## src/rtl/cpu_pkg.sv

```systemverilog
// Shared definitions for the 19-bit CPU.
//   XLEN          : machine word width
//   word_t        : one machine word (instruction or address)
//   fetch_state_e : instruction-fetch controller states
package cpu_pkg;

   localparam int XLEN = 19;

   typedef logic [XLEN-1:0] word_t;

   typedef enum logic [1:0] {
      IDLE = 2'd0,
      RUN  = 2'd1,
      HALT = 2'd2
   } fetch_state_e;

endpackage

```

## src/rtl/fetch_hold_reg.sv

```systemverilog
// One-entry skid/hold register for the fetch stage. Parks the instruction
// that decode refused so the memory pipeline can keep moving.
// Ports:
//   clk, reset_n         : clock, async active-low reset
//   capture              : load d_instr/d_pc and mark the entry valid
//   flush                : drop the entry (wins over capture)
//   d_instr, d_pc        : instruction and its PC to park
//   hold_valid           : entry holds a live instruction
//   hold_instr, hold_pc  : parked instruction and its PC
module fetch_hold_reg
   import cpu_pkg::*;
(
   input  logic  clk,
   input  logic  reset_n,
   input  logic  capture,
   input  logic  flush,
   input  word_t d_instr,
   input  word_t d_pc,
   output logic  hold_valid,
   output word_t hold_instr,
   output word_t hold_pc
);

   always_ff @(posedge clk or negedge reset_n) begin
      if (!reset_n) begin
         hold_valid <= 1'b0;
         hold_instr <= '0;
         hold_pc    <= '0;
      end else if (flush) begin
         hold_valid <= 1'b0;
      end else if (capture) begin
         hold_valid <= 1'b1;
         hold_instr <= d_instr;
         hold_pc    <= d_pc;
      end
   end

endmodule

```

## src/rtl/fetch_ctrl.sv

```systemverilog
// Instruction-fetch controller. Owns the PC, presents it to instr_mem, tags
// the returning instruction with its PC, squashes wrong-path data after a
// redirect and absorbs decode stalls with a one-entry hold register.
// Ports:
//   clk, reset_n       : clock, async active-low reset
//   fetch_pc_o         : address to instr_mem
//   mem_instr_i        : instruction for the address presented last cycle
//   stall_i            : decode cannot take the current if_* instruction
//   redirect_valid_i   : branch/jump/resume request, target redirect_pc_i
//   halt_i             : decode accepted a HALT this cycle
//   if_valid_o         : if_instr_o / if_pc_o are valid
//   if_instr_o         : fetched instruction, 0 when not valid
//   if_pc_o            : PC of if_instr_o
//   halted_o           : controller is in HALT
//
// state | meaning
// IDLE  | first cycle out of reset, memory not yet requested
// RUN   | fetching one instruction per cycle
// HALT  | stopped after HALT; only a redirect (or reset) resumes
module fetch_ctrl
   import cpu_pkg::*;
#(
   parameter word_t RESET_PC = 19'h00000
) (
   input  logic  clk,
   input  logic  reset_n,
   output word_t fetch_pc_o,
   input  word_t mem_instr_i,
   input  logic  stall_i,
   input  logic  redirect_valid_i,
   input  word_t redirect_pc_i,
   input  logic  halt_i,
   output logic  if_valid_o,
   output word_t if_instr_o,
   output word_t if_pc_o,
   output logic  halted_o
);

   fetch_state_e state_q;
   word_t        pc_q;
   word_t        mem_pc_q;
   logic         inflight_q;
   logic         hold_valid_q;
   word_t        hold_instr_q;
   word_t        hold_pc_q;
   logic         hold_capture;
   logic         hold_flush;

   // Only park an instruction that is actually live on the memory port and
   // not already being consumed by a redirect or halt.
   assign hold_capture = stall_i & inflight_q & ~hold_valid_q
                         & ~redirect_valid_i & ~halt_i;
   assign hold_flush   = ~stall_i | redirect_valid_i | halt_i;

   fetch_hold_reg u_hold (
      .clk        (clk),
      .reset_n    (reset_n),
      .capture    (hold_capture),
      .flush      (hold_flush),
      .d_instr    (mem_instr_i),
      .d_pc       (mem_pc_q),
      .hold_valid (hold_valid_q),
      .hold_instr (hold_instr_q),
      .hold_pc    (hold_pc_q)
   );

   assign if_valid_o = hold_valid_q | inflight_q;
   assign if_pc_o    = hold_valid_q ? hold_pc_q : mem_pc_q;
   assign if_instr_o = !if_valid_o  ? '0
                     : hold_valid_q ? hold_instr_q
                     :                mem_instr_i;
   assign fetch_pc_o = pc_q;
   assign halted_o   = (state_q == HALT);

   always_ff @(posedge clk or negedge reset_n) begin
      if (!reset_n) begin
         state_q    <= IDLE;
         pc_q       <= RESET_PC;
         mem_pc_q   <= '0;
         inflight_q <= 1'b0;
      end else begin
         mem_pc_q   <= pc_q;
         inflight_q <= (state_q == RUN) & ~redirect_valid_i & ~halt_i;
         case (state_q)
            IDLE: begin
               state_q <= RUN;
               if (redirect_valid_i) pc_q <= redirect_pc_i;
            end
            RUN: begin
               if (redirect_valid_i) begin
                  pc_q <= redirect_pc_i;
               end else if (halt_i) begin
                  state_q <= HALT;
               end else if (!(if_valid_o && stall_i)) begin
                  pc_q <= pc_q + word_t'(1);
               end
            end
            HALT: begin
               if (redirect_valid_i) begin
                  state_q <= RUN;
                  pc_q    <= redirect_pc_i;
               end
            end
            default: state_q <= IDLE;
         endcase
      end
   end

endmodule
```

## config.mk

```make
export PLATFORM = ihp-sg13g2
export DESIGN_NAME = fetch_ctrl
export DESIGN_NICKNAME = d
export VERILOG_FILES = /design/src/rtl/cpu_pkg.sv /design/src/rtl/fetch_hold_reg.sv /design/src/rtl/fetch_ctrl.sv
export SDC_FILE = /design/constraint.sdc
export NUM_CORES = 1
export LEC_CHECK = 0
export BUFFER_PORTS_ARGS = -buffer_cell sg13g2_buf_1
export CAP_MARGIN = 20
export CORE_MARGIN = 20
export CORE_UTILIZATION = 48
export DETAILED_ROUTE_END_ITERATION = 10
export GPL_TIMING_DRIVEN = 0
export PLACE_DENSITY = 0.77
export SLEW_MARGIN = 20
export SYNTH_ARGS = -nofsm -noshare
export SYNTH_HDL_FRONTEND = slang
export SYNTH_SLANG_ARGS = --single-unit
```

## constraint.sdc

```tcl
create_clock -name clk -period 1.2 [get_ports clk]
set_clock_uncertainty 0.15 [all_clocks]
set_input_delay 0.24 -clock clk [delete_from_list [all_inputs] [get_ports clk]]
set_output_delay 0.24 -clock clk [all_outputs]
set_load 0.03 [all_outputs]
```

==> results.py, run 1 <==
metrics = {
    "outcome": {
        "status": "finished with violations",
        "violations": "max-fanout violations, negative setup slack",
    },
    "grt": {
        "grt_pass1_wl_mm": 27.6,
        "globalRouteTotalUtil_pct": 9.76,
        "grt_max_degree": 17,
        "overflow": 0,
        "grt_pass1_vias": 3716,
        "antenna_found_initial": 0,
    },
    "finish": {
        "stdcell_count": 591,
        "fin_area_um2": 10600,
        "multi_input_area_um2": 2560,
        "diodes": 0,
        "seqCellArea_um2": 3940,
        "syn_to_final_growth_pct": 58.0,
        "final_nets": 621,
        "drive_gt1_share_pct": 25.9,
        "n_fill_cell": 448,
    },
    "synth": {
        "synth.distinct_cells": 23,
        "ys_seq_area_share_pct": 58.2,
        "syn-cell-area_um2": 6740,
        "synth_top_area_share_pct": 58.2,
        "synth.ff_latch_count": 80,
        "synth_area_leader_cell": "dfrbpq_1",
        "yosysWarnings": 1,
        "avgSynthCellArea_um2": 20.1,
        "synthCells": 335,
        "synth_fp_nets": 378,
        "synth_area_leaders": "dfrbpq_1 (58%), mux2_1 (15%), a22oi_1 (5.0%)",
    },
    "floorplan": {
        "die_height_um": 158,
        "coreArea_um2": 13400,
        "initial_core_util_pct": 50.3,
        "tapCellCount": 0,
        "fp.dieW_um": 158,
        "ios": 102,
        "die-area_um2": 25100,
        "num_rows": 30,
    },
    "detailed_routing": {
        "vias": 3824,
        "routedWlPerCell_um": 31.8,
        "drc": 0,
        "vias_per_cell": 6.47,
        "drt_wl_total_mm": 18.8,
        "drt-pass1-iter-count": 4,
        "ant_nets": 0,
        "drt_iter0_drc": 371,
    },
    "clock_tree": {
        "cts_max_path_buffers": 2,
        "cts_made_buffers": 17,
        "clkLatencyLatePin_ns": 0.33,
        "cts_htree_levels": 4,
        "cts_tree": "built",
        "numClockSinks": 80,
        "cts_root_buffer": "buf_4",
        "clk_pin_slew_worst_paths_ns": 0.03,
    },
    "min_path": {
        "hold_path.class": "primary input to flip-flop",
    },
    "placement": {
        "dpl_worst_slack_ns": -0.724,
        "io_buffers": 101,
        "place_area_um2": 7750,
        "globalplace.congestion": 0.574,
        "dp_hpwl_mm": 11.5,
        "placed_cells": 470,
    },
    "power": {
        "seqPwrFrac_pct": 54.8,
        "ir_drop_mv": 18.5,
        "total_power_mw": 9.39,
        "pwr-share-clk_pct": 20.0,
        "p_leak_nw": 301,
        "power_switching_mw": 2.34,
        "power_frac_comb_pct": 25.2,
        "p_int_mw": 7.05,
        "power_per_cell_area_nw_per_um2": 882,
        "swShare_pct": 24.9,
    },
    "timing": {
        "rsz0062_at_grt": "true",
        "hold_viol": 0,
        "finalSetupViolCount": 87,
        "slew_viol_final": 0,
        "period_minus_slack_ns": 1.56,
        "drv_fanout": 1,
        "timing.final.ws_setup_ns": -0.365,
        "fmax_mhz": 639,
        "final.setup.tns_ns": -15.99,
        "relSlewSlack_pct": 90.5,
        "tightest_slew_ns": 0.238,
        "finalCritPeriodShare_pct": 130,
    },
    "worst_setup_path": {
        "worst_setup_path_start_kind": "flip-flop",
        "arrival_ns": 1.17,
        "worstSetupPathType": "flip-flop to output pin",
        "end_kind": "output pin",
        "crit_fanout": 8,
        "worstPathRequired_ns": 0.81,
    },
    "flow_run": {
        "max-cap-violations": 0,
    },
}
[critical path, cell delays in order, from the launching register on]
cell and delay (ns):
dfrbpq_1 0.18, nor2b_2 0.14, buf_8 0.10, buf_16 0.07
buf_16 0.07, buf_16 0.07, a22oi_1 0.06, inv_1 0.07
buf_8 0.09
[layout by cell type (no fill, tap or decap), types with 7 or more instances in the layout]
cell type	instances
a22oi_1	31
inv_1	24
dlygate4sd3_1	38
a21oi_1	8
o21ai_1	26
dfrbpq_1	70
buf_2	35
a21o_1	7
buf_16	16
nand3_1	9
inv_2	9
nand2_1	8
nand4_1	9
buf_1	122
dfrbpq_2	10
buf_8	51
buf_4	14
mux2_1	57
nand2b_1	7
[cell families after synthesis]
group | count (synthesis) | share of synthesized area (%)
AOI/OAI and AO/OA | 82 | 12.6
buffers and inverters | 53 | 4.93
DFF | 80 | 58.2
muxes | 57 | 15.4
and+or+nand+nor | 63 | 8.99
[routing by layer]
layer	GRT usage, %	wire (um)	up-vias
Metal5	0	30	-
Metal3	13.8	7480	225
Metal1	-	-	1775
Metal4	0.466	1400	4
Metal2	26.3	9860	1820
[path summary, 6_finish.rpt]
path                                       to  cells after the start            from  slack (ns)
setup / recovery               if_instr_o[10]                      8      inflight_q       -0.36
hold / removal                     state_q[1]                      3          halt_i       0.004
setup reg to reg               fetch_pc_o[18]                      8   fetch_pc_o[0]       -0.22
min in group asynchronous   u_hold.hold_pc[6]                      3         reset_n        0.22
max in group asynchronous  u_hold.hold_pc[18]                      5         reset_n        0.09
hold reg to reg                  mem_pc_q[18]                      0  fetch_pc_o[18]        0.10
[power by group through the flow]
| stage | Combinational, mW | Sequential, mW | Clock, mW |
|---|---|---|---|
| 6_report | 2.37 | 5.15 | 1.88 |
| 3_3_place_gp | 1.57 | 5.16 | 0 |
| 3_5_place_dp | 1.67 | 5.17 | 0 |
| 5_1_grt | 2.51 | 5.21 | 2.02 |
| 2_1_floorplan | 0.953 | 5.23 | 0 |
| 4_1_cts | 2.17 | 5.14 | 1.89 |
[through the flow]
stage                     utilization, %  hold slack (ns)
after CTS                           76.5          0.00243
final                               79.5          0.00386
after floorplan                        -            0.115
after global routing                79.5        -0.000493
after detailed placement            57.9           0.0866
after global placement              56.1           0.0853
[cell usage after synthesis]
library cell,n
o21ai_1,26
a21o_1,7
nand2_1,10
nor3_2,1
a221oi_1,4
inv_1,33
and4_1,2
or4_1,1
and2_1,3
nand4_1,9
a22oi_1,31
mux2_1,57
a21oi_1,14
nor2_1,10
buf_1,16
nand3_1,9
nor3_1,2
and3_1,5
buf_2,4
nor2b_1,3
dfrbpq_1,80
nor4_2,1
nand2b_1,7
[registers in the layout, summed over array words and instances (netlist names)]
name / flops
fetch_pc_o: 19
mem_pc_q: 19
u_hold.hold_instr: 19
u_hold.hold_pc: 19
state_q: 2
inflight_q: 1
u_hold.hold_valid: 1
[cell type report]
class	instances	share of cell area, %
sequential	80	37.0
timing repair buffer	225	28.9
inverter	33	1.84
multi-input combinational	202	24.0
clock buffer	32	4.70
buffer	19	3.58
[repair_timing]
action | in CTS | in global routing
gates resized for setup | 179 | 47
endpoints found under the hold margin | 39 | 0
endpoints found under the setup margin | 100 | 96
setup buffers | 30 | 27
pin swaps | 22 | 21
hold buffers | 38 | 0
(Power assumes the default switching activity.)
==> inputs of run 2 (changes only) <==
--- a/config.mk
+++ b/config.mk
@@ -8,10 +8,10 @@
 export BUFFER_PORTS_ARGS = -buffer_cell sg13g2_buf_1
 export CAP_MARGIN = 20
 export CORE_MARGIN = 20
-export CORE_UTILIZATION = 48
+export CORE_UTILIZATION = 53
 export DETAILED_ROUTE_END_ITERATION = 10
 export GPL_TIMING_DRIVEN = 0
-export PLACE_DENSITY = 0.77
+export PLACE_DENSITY = 0.81
 export SLEW_MARGIN = 20
 export SYNTH_ARGS = -nofsm -noshare
 export SYNTH_HDL_FRONTEND = slang
==> constraint.sdc (replaced) <==
create_clock -name clk -period 1.5 [get_ports clk]
set_clock_uncertainty 0.15 [all_clocks]
set_input_delay 0.3 -clock clk [delete_from_list [all_inputs] [get_ports clk]]
set_output_delay 0.3 -clock clk [all_outputs]
set_load 0.03 [all_outputs]
==> run 2 against run 1 <==
The run still ends with max-fanout violations, negative setup slack unresolved. Count of clock-buffer cells in the layout is 15 lower. Clock power fell by 29%. Critical endpoint unchanged. Highest routed layer is now Metal4. Die area shrank 7.1%. Design area down 15%. Largest cell class unchanged. Sequential share of layout area is 6.5 points higher. Combinational power decreased by 33%. Sequential cell count unchanged. Total power shrank 25%.
==> results.py, run 2 (synthesis gave the netlist of run 1 again) <==
metrics = {
    "min_path": {
        "hold_path.class": "primary input to flip-flop",
    },
    "finish": {
        "diodes": 0,
        "drive_gt1_share_pct": 19.7,
        "fin_area_um2": 9040,
        "final_nets": 552,
        "final_cell_mix": "buf_1 (106), dfrbpq_1 (73), mux2_1 (57)",
        "syn_to_final_growth_pct": 34.2,
        "n_fill_cell": 496,
        "final_common_cell": "buf_1",
    },
    "floorplan": {
        "coreArea_um2": 12300,
        "fp.dieW_um": 153,
        "ios": 102,
        "initial_core_util_pct": 54.7,
        "tapCellCount": 0,
        "die_height_um": 153,
        "die-area_um2": 23300,
        "num_rows": 29,
    },
    "clock_tree": {
        "cts_max_path_buffers": 2,
        "cts_root_buffer": "buf_4",
        "numClockSinks": 80,
        "clkLatencyLatePin_ns": 0.34,
        "cts_made_buffers": 17,
        "cts_tree": "built",
        "clk_pin_slew_worst_paths_ns": 0.03,
        "cts_htree_levels": 4,
    },
    "timing": {
        "fmax_mhz": 615,
        "timing.final.ws_setup_ns": -0.126,
        "tightest_slew_ns": 0.271,
        "whs_ns": 0.0174,
        "finalSetupViolCount": 19,
        "slew_viol_final": 0,
        "rsz0062_at_grt": "true",
        "period_minus_slack_ns": 1.63,
        "drv_fanout": 1,
        "finalCritPeriodShare_pct": 108,
        "relSlewSlack_pct": 89.2,
        "final.setup.tns_ns": -1.34,
        "hold_viol": 0,
    },
    "detailed_routing": {
        "ant_nets": 0,
        "drt_wl_total_mm": 16.5,
        "vias_per_cell": 6.66,
        "vias": 3378,
        "drt_iter0_drc": 312,
        "drc": 0,
        "routedWlPerCell_um": 32.6,
        "drt-pass1-iter-count": 4,
    },
    "grt": {
        "globalRouteTotalUtil_pct": 9.32,
        "grt_pass1_wl_mm": 24.3,
        "antenna_found_initial": 0,
        "overflow": 0,
        "grt_pass1_vias": 3361,
        "grt_max_degree": 17,
    },
    "worst_setup_path": {
        "crit_chain": "nor2b_2 > buf_2 > buf_8 > buf_16 > buf_16 > a22oi_1 > inv_1 > buf_8",
        "arrival_ns": 1.18,
        "end_kind": "output pin",
        "critical-path-top-delay-family": "buffers and inverters",
        "max_stage_delay_ns": 0.18,
        "worst_setup_path_start_kind": "flip-flop",
        "crit_slowest_cell": "dfrbpq_1",
        "crit_buf_inv": 6,
        "worstPathRequired_ns": 1.05,
        "crit_fanout": 8,
        "worstSetupPathType": "flip-flop to output pin",
    },
    "outcome": {
        "violations": "max-fanout violations, negative setup slack",
        "status": "finished with violations",
    },
    "placement": {
        "io_buffers": 101,
        "dpl_worst_slack_ns": -0.451,
        "dp_hpwl_mm": 11.6,
        "place_area_um2": 7720,
        "globalplace.congestion": 0.565,
    },
    "power": {
        "p_leak_nw": 293,
        "ir_drop_mv": 9.68,
        "power_per_cell_area_nw_per_um2": 778,
    },
    "flow_run": {
        "max-cap-violations": 0,
    },
}
run 2: per-layer routing:
layer   global-route usage, %  up-vias  wire, um
Metal5                      0        -         0
Metal4                  0.117        0       868
Metal3                   14.0      151      7050
Metal2                   24.4     1612      8610
Metal1                      -     1615         -
run 2: what timing repair did:
item	CTS	global route
gates resized for setup	119	30
hold buffers	0	0
pin swaps	11	13
setup endpoints to repair	62	66
setup buffers	12	10
run 2: final cells by class:
class | instances | area, um^2 | share of cell area (%)
timing repair buffer | 155 | 1780 | 19.7
multi-input combinational | 202 | 2510 | 27.7
buffer | 20 | 254 | 2.81
inverter | 33 | 181 | 2.01
sequential | 80 | 3930 | 43.5
clock buffer | 17 | 392 | 4.33
run 2: final timing paths:
check | startpoint | to | slack (ns) | cells after the start
max in group asynchronous | reset_n | state_q[1] | 0.53 | 4
min in group asynchronous | reset_n | u_hold.hold_instr[17] | 0.22 | 2
worst max-delay path | inflight_q | if_instr_o[10] | -0.13 | 8
worst min-delay path | mem_instr_i[18] | u_hold.hold_instr[18] | 0.02 | 2
worst max register to register | fetch_pc_o[0] | fetch_pc_o[15] | 0.02 | 7
worst min register to register | fetch_pc_o[6] | mem_pc_q[6] | 0.09 | 0
run 2: power breakdown:
| group | switching (mW) | internal [mW] | total [mW] |
|---|---|---|---|
| Clock | 0.530 | 0.804 | 1.33 |
| Sequential | 0.327 | 3.80 | 4.12 |
| Combinational | 0.868 | 0.709 | 1.58 |
| Total | 1.73 | 5.31 | 7.03 |
run 2: worst reg2reg max path, stage delays in order (launching register included):
cell and delay, ns:
dfrbpq_2 0.20, buf_8 0.08, nand3_1 0.13, nor4_2 0.23, buf_2 0.13, nand4_1 0.19, a21o_1 0.16, a22oi_1 0.09
run 2: per-stage QoR:
step	utilization [%]	std cells	power, mW
after floorplan	-	335	4.93
after global placement	60.7	436	5.35
after detailed placement	62.7	470	5.45
after CTS	71.8	498	6.94
after global routing	73.5	507	7.29
final	73.5	507	7.03
